$ cat src/rtl/udiv8_seq.sv
// Iterative radix-2 restoring unsigned divider with start/busy/done handshake.
// Optional: define UDIV_EARLY_EXIT_EN to finish in one cycle when dividend < divisor.
`timescale 1ns/1ps
module udiv8_seq #(
  parameter int unsigned WIDTH = 8
) (
  input  logic             clk,
  input  logic             rst_n,
  input  logic             start,
  input  logic [0:WIDTH-1] dividend,
  input  logic [0:WIDTH-1] divisor,
  output logic             busy,
  output logic             done,
  output logic [0:WIDTH-1] quotient,
  output logic [0:WIDTH-1] remainder,
  output logic             div_by_zero
);

  localparam int unsigned CW = $clog2(WIDTH);

  typedef enum logic [1:0] {
    IDLE,
    CALC,
    DONE
  } state_t;

  state_t           state, state_next;
  logic [CW-1:0]    cnt;
  logic [WIDTH-1:0] quo_w;
  logic [WIDTH-1:0] dvs;
  logic [WIDTH:0]   rem;

  logic [WIDTH:0]   shifted;
  logic             ge;
  logic [WIDTH:0]   rem_nx;
  logic [WIDTH-1:0] quo_nx;
  logic             accept;
  logic             fast;

  always_comb begin
    shifted    = {rem[WIDTH-1:0], quo_w[WIDTH-1]};
    ge         = (shifted >= {1'b0, dvs});
    rem_nx     = ge ? (shifted - {1'b0, dvs}) : shifted;
    quo_nx     = {quo_w[WIDTH-2:0], ge};
    accept     = start && ((state == IDLE) || (state == DONE));
    fast       = (divisor == '0);
`ifdef UDIV_EARLY_EXIT_EN
    fast       = fast || (dividend < divisor);
`endif
    busy       = (state == CALC);
    done       = (state == DONE);
    state_next = state;
    case (state)
      IDLE:    if (accept) state_next = fast ? DONE : CALC;
      CALC:    if (cnt == '0) state_next = DONE;
      DONE:    state_next = accept ? (fast ? DONE : CALC) : IDLE;
      default: state_next = IDLE;
    endcase
  end

  always_ff @(posedge clk or negedge rst_n) begin
    if (!rst_n) begin
      state       <= IDLE;
      cnt         <= '0;
      quo_w       <= '0;
      dvs         <= '0;
      rem         <= '0;
      quotient    <= '0;
      remainder   <= '0;
      div_by_zero <= 1'b0;
    end else begin
      state <= state_next;
      if (accept) begin
        quo_w <= dividend;
        dvs   <= divisor;
        rem   <= '0;
        cnt   <= CW'(WIDTH - 1);
        // Short-circuit cases commit their result on the accepting edge itself.
        if (divisor == '0) begin
          quotient    <= '1;
          remainder   <= dividend;
          div_by_zero <= 1'b1;
        end
`ifdef UDIV_EARLY_EXIT_EN
        else if (dividend < divisor) begin
          quotient    <= '0;
          remainder   <= dividend;
          div_by_zero <= 1'b0;
        end
`endif
      end else if (state == CALC) begin
        quo_w <= quo_nx;
        rem   <= rem_nx;
        cnt   <= cnt - 1'b1;
        if (cnt == '0) begin
          quotient    <= quo_nx;
          remainder   <= rem_nx[WIDTH-1:0];
          div_by_zero <= 1'b0;
        end
      end
    end
  end

endmodule

$ cat config.mk
export PLATFORM = asap7
export DESIGN_NAME = udiv8_seq
export DESIGN_NICKNAME = d
export VERILOG_FILES = /design/src/rtl/udiv8_seq.sv
export SDC_FILE = /design/constraint.sdc
export NUM_CORES = 1
export LEC_CHECK = 0
export ABC_CLOCK_PERIOD_IN_PS = 350
export BUFFER_PORTS_ARGS = -buffer_cell BUFx2_ASAP7_75t_R
export CAP_MARGIN = 20
export CORE_MARGIN = 1.2
export CORE_UTILIZATION = 53
export CORNER = TC
export CTS_CLUSTER_SIZE = 28
export DETAILED_ROUTE_END_ITERATION = 10
export HOLD_SLACK_MARGIN = 3.0
export PLACE_DENSITY = 0.84
export REMOVE_ABC_BUFFERS = 1
export SLEW_MARGIN = 0
export SYNTH_ARGS = -nofsm -noshare
export SYNTH_HDL_FRONTEND = slang
export SYNTH_SLANG_ARGS = --single-unit
$ cat constraint.sdc
# times in ps, capacitances in fF
create_clock -name clk -period 350 [get_ports clk]
set_input_delay 70 -clock clk [delete_from_list [all_inputs] [get_ports clk]]
set_output_delay 70 -clock clk [all_outputs]
set_load 5 [all_outputs]
* Word level (Yosys, flattened, before mapping)
Index checks and enable logic that the tools add are counted.
Operators by class: $add $sub $neg 2, magnitude comparators 1, equality and inequality tests 5, muxes and demuxes 24, reduce and logical (&&, ||, !) cells 9
Operators with widths (count):
- 8-bit two-way mux | 13
- 9-bit by 8-bit >= comparator with 1-bit output | 1
- 8-bit zero test | 1
- 2-bit two-way mux | 4
- 8-bit subtractor | 1
- 3-bit two-way mux | 2
- 2-bit one-hot mux with 3 select lines | 1
- 1-bit two-way mux | 4
- 2-bit by 1-bit inequality test with 1-bit output (second input constant) | 2
- 2-bit nonzero test | 2
- 3-bit zero test | 1
- 3-bit AND reduction | 1
- 3-bit by 1-bit subtractor with 3-bit output (second input constant) | 1
- 2-bit by 1-bit equality test with 1-bit output (second input constant) | 1
- 2-bit equality test (second input constant) | 1
- 2-bit zero test | 1
- 2-bit inequality test (second input constant) | 1
- 2-bit AND reduction | 1
- 1-bit logical AND | 1
- 1-bit logical OR | 1
Word-level totals: register bits 46, output and inout port bits 19, word-level logic and storage cells 49

* Logic depth before layout (Yosys ltp)
Gate-level depths: netlist of run 1.
word-level depth 5, mapped depth 11

* Least setup slack after synthesis of run 1
Ideal clock, no wire load.
path kind register -> register, start point register rem[6], end point register remainder[6] (netlist name), setup time 22.3 ps, arrival 340.2 ps, required time 327.7 ps, path slack -12.5 ps, cell stages (with the launch flop) 11, clock period less this slack 362.5 ps, cells stage by stage DFFASRHQNx1 XOR2x2 OR3x1 BUFx6f OR3x1 OA211x2 BUFx6f OAI21x1 BUFx3 AO21x1 AO32x1
Between the ends: cells in the longest elaborated chain, start to end 5
Ends and longest elaborated chain:
- start: declaration | RTL line 31 | logic [WIDTH:0] rem;
- start signal: assignment | RTL line 93 | rem <= rem_nx;
- 9-bit by 8-bit >= comparator with 1-bit output | RTL line 42 | ge = (shifted >= {1'b0, dvs});
- 8-bit two-way mux | RTL line 43 | rem_nx = ge ? (shifted - {1'b0, dvs}) : shifted;
- 8-bit two-way mux | RTL line 95 | if (cnt == '0) begin
- 8-bit two-way mux | RTL line 91 | end else if (state == CALC) begin
- 8-bit two-way mux | RTL line 73 | if (accept) begin
- end signal: assignment | RTL line 81 | remainder <= dividend;
- end signal: assignment | RTL line 97 | remainder <= rem_nx[WIDTH-1:0];
- end: declaration | RTL line 15 | output logic [0:WIDTH-1] remainder,
No other way between the ends. The select of a mux whose other input is x is not followed. A chain may end at the register's enable or synchronous reset.

* Worst setup path after layout of run 1
start point register rem[1], end point register rem[3]
Between the ends: cells in the longest elaborated chain, start to end 4, elaborated cells on any way between the ends 5
Ends and longest elaborated chain (RTL line):
- 8-bit subtractor or 9-bit by 8-bit >= comparator with 1-bit output (tied branches) | 43, 42
- 8-bit two-way mux * | 43
- 8-bit two-way mux * | 91
- 8-bit two-way mux * | 73
Every way passes the cells marked *; elsewhere a longest branch is shown, timed or not. The select of a mux whose other input is x is not followed.

==> results of run 1 <==
## metrics by stage
step	cells	area, sq um
after CTS	428	47.1
final	429	47.2
after floorplan	304	40.3
after detailed placement	420	46.3
after global placement	420	46.3
after global routing	429	47.2
## flip-flops by register name, summed over array words and instances, names as in the netlist
name	cells
dvs	8
quo_w	8
quotient	8
rem	8
remainder	8
cnt	3
state	2
div_by_zero	1
## worst max path at each step
stage,start,end,slack (ps),cells past startpoint
after floorplan,state[0]$_DFFE_PN0P_,remainder[2]$_DFFE_PN0P_,-54,8
after global placement,dvs[2]$_DFFE_PN0P_,rem[3]$_DFFE_PN0P_,16,7
after detailed placement,dvs[2]$_DFFE_PN0P_,rem[3]$_DFFE_PN0P_,16,7
after CTS,dvs[2]$_DFFE_PN0P_,rem[3]$_DFFE_PN0P_,11,7
after global routing,rem[0]$_DFFE_PN0P_,rem[2]$_DFFE_PN0P_,3,7
final,rem[1]$_DFFE_PN0P_,rem[3]$_DFFE_PN0P_,9,7
## layer usage
layer  global-route usage  vias up
M1                      -     1089
M2                  0.200     1682
M3                  0.168      249
M4                 0.0265       36
M5                 0.0190        0
M6                      0        0
M7                      0        -
## cell families after synthesis
kind of cell / count (synthesis) / synth area share
buf+inv: 53 / 0.0745
flops: 46 / 0.441
compound gates: 91 / 0.262
simple gates: 60 / 0.137
fa+ha+maj: 4 / 0.0151
other cells: 1 / 0.00111
xor+xnor: 17 / 0.0693
## cell usage after synthesis (2+ instances only)
cell / number / area share
AND4x1: 2 / 0.0052
OA21x2: 13 / 0.034
OAI22x1: 4 / 0.015
AO32x1: 9 / 0.027
BUFx2: 9 / 0.017
OA22x2: 2 / 0.0074
XNOR2x2: 9 / 0.036
OA211x2: 9 / 0.027
BUFx6f: 3 / 0.011
MAJx2: 3 / 0.010
AO221x1: 3 / 0.011
OR3x1: 6 / 0.013
XOR2x2: 7 / 0.028
AND3x1: 16 / 0.035
NOR2x1: 7 / 0.015
AOI22x1: 10 / 0.037
AND2x2: 10 / 0.022
DFFASRHQNx1: 46 / 0.44
AO21x1: 28 / 0.062
OR4x1: 3 / 0.0077
OR2x2: 4 / 0.0088
AOI21x1: 4 / 0.012
AO22x1: 3 / 0.010
NAND2x1: 10 / 0.022
OAI21x1: 3 / 0.0088
INVx1: 39 / 0.043
## area by class of cell
| cell class | instances | area (sq um) |
|---|---|---|
| Tap cell | 62 | 1.81 |
| Fill cell | 345 | 24.7 |
| Timing Repair Buffer | 54 | 4.18 |
| Clock buffer | 7 | 0.642 |
| Multi-Input combinational cell | 173 | 19.2 |
| Inverter | 40 | 1.76 |
| Tie cell | 46 | 2.01 |
| Sequential cell | 46 | 17.4 |
| Clock inverter | 1 | 0.102 |
## where the power goes
group | switching [uW] | leakage (uW) | internal (uW)
sequential | 58.8 | 0.00827 | 264
clock | 53.2 | 0.000844 | 31.3
combinational | 398 | 0.0219 | 381
## worst reg2reg max path: stages, from the launching register on
cell and delay, ps:
DFFASRHQNx1 84, XOR2x2 41, OR3x1 30, OR3x1 28, OA211x2 50, OA211x2 43
AO21x1 27, AO32x1 34
==> run summary, run 1 <==
WL/cell: 1.96 um
Critical R2R Capture: rem[3]$_DFFE_PN0P_
First-pass GRT wire length: 1.33 mm
DP Worst Slack: 15.6 ps
DRC Markers: 0
Synth Flop Type: DFFASRHQNx1
Most frequent cells in the layout: DFFASRHQNx1, TIEHIx1, BUFx2
Area Overhead vs Synth: 19.3%
Setup violations, final: 0
RSZ-0062 raised after global routing: no
Chip Height: 11.0 um
Critical R2R Launch: rem[1]$_DFFE_PN0P_
DR WL M3: 422 um
M2 WL: 281 um
Post-cts sizing count: 0
Total die area: 122 sq um
Total grt overflow: 0
YS warnings: 1
Rows: 31
Reg-to-reg slack, setup: 9 ps
FF+latch count, synth: 46
Period Utilization, post-route: 0.973
Htree depth: 2
Max Cap Viol: 0
Pre-Repair DR Iteration Count: 4
Worst Path Arrival: 395 ps
Buf/Inv on CP: 0
Routed Antenna Nets: 0
Critical path peak fanout: 9
Cells after synthesis: 272
Vias post-DR: 3056
Final Skew: 6.70 ps
Global placement routability congestion: 0.590
CTS Root Buffer Type: BUFx2
Post-synth cell types: 36
Slowest library cell on the worst path: DFFASRHQNx1
WP data required: 404 ps
Crit path kind: reg -> reg
Mean area per synthesized cell: 0.145 sq um
Top Layer Used: M5
Ant diodes: 0
CP Launch Type: flip-flop
Total Neg Setup Slack: 0 ps
Sink Count: 46
WL final: 839 um
Share of layout cells above drive strength 1: 0.335
Top-Level Pins: 38
Vias per cell: 7.12
Post-CTS Setup Repair Bufs: 0
Worst-path cell chain: XOR2x2 -> OR3x1 -> OR3x1 -> OA211x2 -> OA211x2 -> AO21x1 -> AO32x1
Hold path start: divisor[2]
Fin Hold WS: 25.5 ps
CTS tree: done
Power consumption: 1190 uW
Clock Path Buffers: 2
Total track usage: 0.0848
Reg clk slew, reported paths: 45 ps
Die W: 11.0 um
M4 WL: 111 um
Worst skew pair latency: 58 ps
Crit path time final: 341 ps
Status: finished clean
Initial Util: 0.550
Core area: 71.9 sq um
Slew Viols, Final: 0
Total CTS buffers: 5
Port buffer count: 37
DRT iter0 DRCs: 97
CP top delay family: compound AO/OA/AOI/OAI gates
Worst slew pin tran: 195 ps
Fin. Hold Viols: 0
Vias in the first global route: 2711
Reg2Reg Depth: 7
P_leak: 0.0310 uW
Slew HR: 0.391
F_max: 2940 MHz
Post-synthesis sequential area ratio: 0.441
Final Core Density: 0.657
Hold WC Path Type: in -> reg
Async set-reset flop share out of synthesis: 1.00
Post-cts hold buffer count: 0
Cell Pwr Density: 25200 nW/um^2
Final nets: 386
CP max stage delay: 84 ps
Crit path capture type: flip-flop
WHS Path Cells: 2
VDD IR max: 7160 uV
DP HPWL: 627 um
Synth Cell Area: 39.6 sq um
Largest net degree at the start of global routing: 47
Worst Hold End: dvs[5]$_DFFE_PN0P_
Setup ws final: 9.34 ps
(Power assumes the default switching activity.)
==> inputs of run 2 (changes only) <==
- CORE_ASPECT_RATIO: not set -> 0.5
==> run summary, run 2 (synthesized netlist as in run 1, its figures left out) <==
Status: finished clean
Worst Path Arrival: 382 ps (-13 ps)
Share of layout cells above drive strength 1: 0.338 (+0.00272)
Cell Pwr Density: 25700 nW/um^2 (+2.3%)
Period Utilization, post-route: 0.966 (-0.00765)
DRT iter0 DRCs: 111 (+14%)
Routed Antenna Nets: 0 (unchanged)
Hold path start: divisor[2]
DP Area: 45.9 sq um (-0.94%)
Area Overhead vs Synth: 18.3%
Vias in the first global route: 2793 (+3.0%)
Worst skew pair latency: 59 ps (about the same)
Crit path kind: reg -> reg
Placed Cells: 403 (-4.0%)
Final Core Density: 0.648 (-0.00824)
Slowest library cell on the worst path: DFFASRHQNx1
Fin. Hold Viols: 0 (unchanged)
Most frequent cells in the layout: DFFASRHQNx1, TIEHIx1, INVx1
Htree depth: 2 (unchanged)
CP Launch Point: dvs[2]$_DFFE_PN0P_
CP top delay family: compound AO/OA/AOI/OAI gates
Setup violations, final: 0 (unchanged)
WL/cell: 2.13 um (+9.0%)
Hold WC Path Type: in -> reg
Crit path time final: 338 ps (-2.68 ps)
Total track usage: 0.0895 (+0.00477)
Slew HR: 0.352 (-0.0391)
Critical R2R Launch: dvs[2]$_DFFE_PN0P_
Design Area, Final: 46.8 sq um (-0.83%)
Post-cts sizing count: 0 (unchanged)
Final cell count without fillers: 411 (-4.2%)
M4 WL: 125 um (+13%)
Port buffer count: 37 (unchanged)
Max Cap Viol: 0 (unchanged)
DP HPWL: 660 um (+5.3%)
Ant diodes: 0 (unchanged)
Total die area: 124 sq um (+2.1%)
Final nets: 386 (unchanged)
CP Launch Type: flip-flop
Global placement routability congestion: 0.577 (-2.2%)
WP data required: 394 ps (-10 ps)
Multi-input logic area: 19.1 sq um (-0.61%)
Cell internal pwr: 690 uW (+2.0%)
DRC Markers: 0 (unchanged)
Reg power frac: 0.270 (-0.002)
Top-Level Pins: 38 (unchanged)
First-pass GRT wire length: 1.38 mm (+4.1%)
Sink Count: 46 (unchanged)
CTS tree: done
Total Neg Setup Slack: 0 ps (unchanged)
Reg clk slew, reported paths: 28 ps (-17 ps)
Total CTS buffers: 5 (unchanged)
Post-CTS Setup Repair Bufs: 0 (unchanged)
WL final: 876 um (+4.4%)
Final Skew: 3.70 ps (-2.99 ps)
Seq. cell area: 17.4 sq um (unchanged)
M2 WL: 308 um (+9.6%)
Gate power share: 0.648 (-0.009)
Clock Path Buffers: 2 (unchanged)
Vias post-DR: 3066 (+0.33%)
Core area: 72.2 sq um (+0.43%)
CTS Root Buffer Type: BUFx4
Clock power share: 0.082 (+0.011)
Slew Viols, Final: 0 (unchanged)
Die W: 14.6 um (+32%)
Post-cts hold buffer count: 0 (unchanged)
Initial Util: 0.548 (-0.00233)
Vias per cell: 7.46 (+4.7%)
RSZ-0062 raised after global routing: no
Chip Height: 8.51 um (-23%)
DR WL M3: 415 um (-1.7%)
P_leak: 0.0312 uW (+0.78%)
Worst slew pin tran: 207 ps (+12.5 ps)
Pre-Repair DR Iteration Count: 3 (-1)
VDD IR max: 9730 uV (+36%)
Total grt overflow: 0 (unchanged)
Largest net degree at the start of global routing: 47 (unchanged)
Worst-path cell chain: INVx1 -> OA21x2 -> AO221x1 -> OA22x2 -> OAI21x1 -> AO21x1 -> AO32x1
Buf/Inv on CP: 1 (+1)
Critical path peak fanout: 12 (+3)
CP max stage delay: 78 ps (-6 ps)
Rows: 22 (-29%)
Crit path capture type: flip-flop
Filler instances: 366 (+6.1%)
F_max: 2960 MHz (+0.79%)
Net Sw Frac: 0.427 (-0.00330)
Psw: 514 uW (+0.64%)
## run 2: cell count changes in the layout (fill, tap and decap cells not counted), sizes merged
cell,previous run,this run
INV,41,42
OAI21,4,3
## run 2: stage by stage
stage | hold slack, ps | power [uW] | worst slack [ps]
2_1_floorplan | 48.8 | 951 | -54.2
3_3_place_gp | 56.5 | 1080 | 24.1
3_5_place_dp | 56.9 | 1100 | 14.8
4_1_cts | 29.4 | 1200 | 13.7
5_1_grt | 27.6 | 1240 | 1.76
6_report | 29.8 | 1200 | 12.0
## run 2: final cells by class
type / instances / area share
Tie cell: 46 / 0.0430
Clock inverter: 2 / 0.00405
Sequential cell: 46 / 0.373
Clock buffer: 6 / 0.0153
Inverter: 40 / 0.0377
Multi-Input combinational cell: 172 / 0.409
Tap cell: 44 / 0.0274
Timing Repair Buffer: 55 / 0.0913
## run 2: worst paths after layout
path | endpoint | slack, ps | cells after the start
max | remainder[6]$_DFFE_PN0P_ | 12 | 7
min | dvs[5]$_DFFE_PN0P_ | 30 | 2
max reg2reg | remainder[6]$_DFFE_PN0P_ | 12 | 7
min reg2reg | quotient[6]$_DFFE_PN0P_ | 53 | 1
max in group asynchronous | dvs[2]$_DFFE_PN0P_ | 261 | 1
min in group asynchronous | cnt[2]$_DFFE_PN0P_ | 45 | 1
## run 2: power groups by stage
stage | clock (uW) | combinational (uW) | sequential [uW]
after global routing | 103 | 811 | 330
final | 98.9 | 780 | 325
after detailed placement | 0 | 772 | 329
after global placement | 0 | 757 | 328
after floorplan | 0 | 614 | 337
after CTS | 97.2 | 774 | 325
## run 2: routing by layer
metal / vias up / GRT usage / share of wire
M5: 0 / 0.0246 / 0.030
M7: - / 0 / 0
M2: 1675 / 0.208 / 0.35
M3: 273 / 0.180 / 0.47
M1: 1087 / - / -
M6: 0 / 0 / 0
M4: 31 / 0.0240 / 0.14
## run 2: worst reg2reg max path, delay by kind of cell (launching register included)
kind	cells	stage delay, ps
buffers and inverters	1	24
AOI/OAI and AO/OA	6	222
DFF	1	78
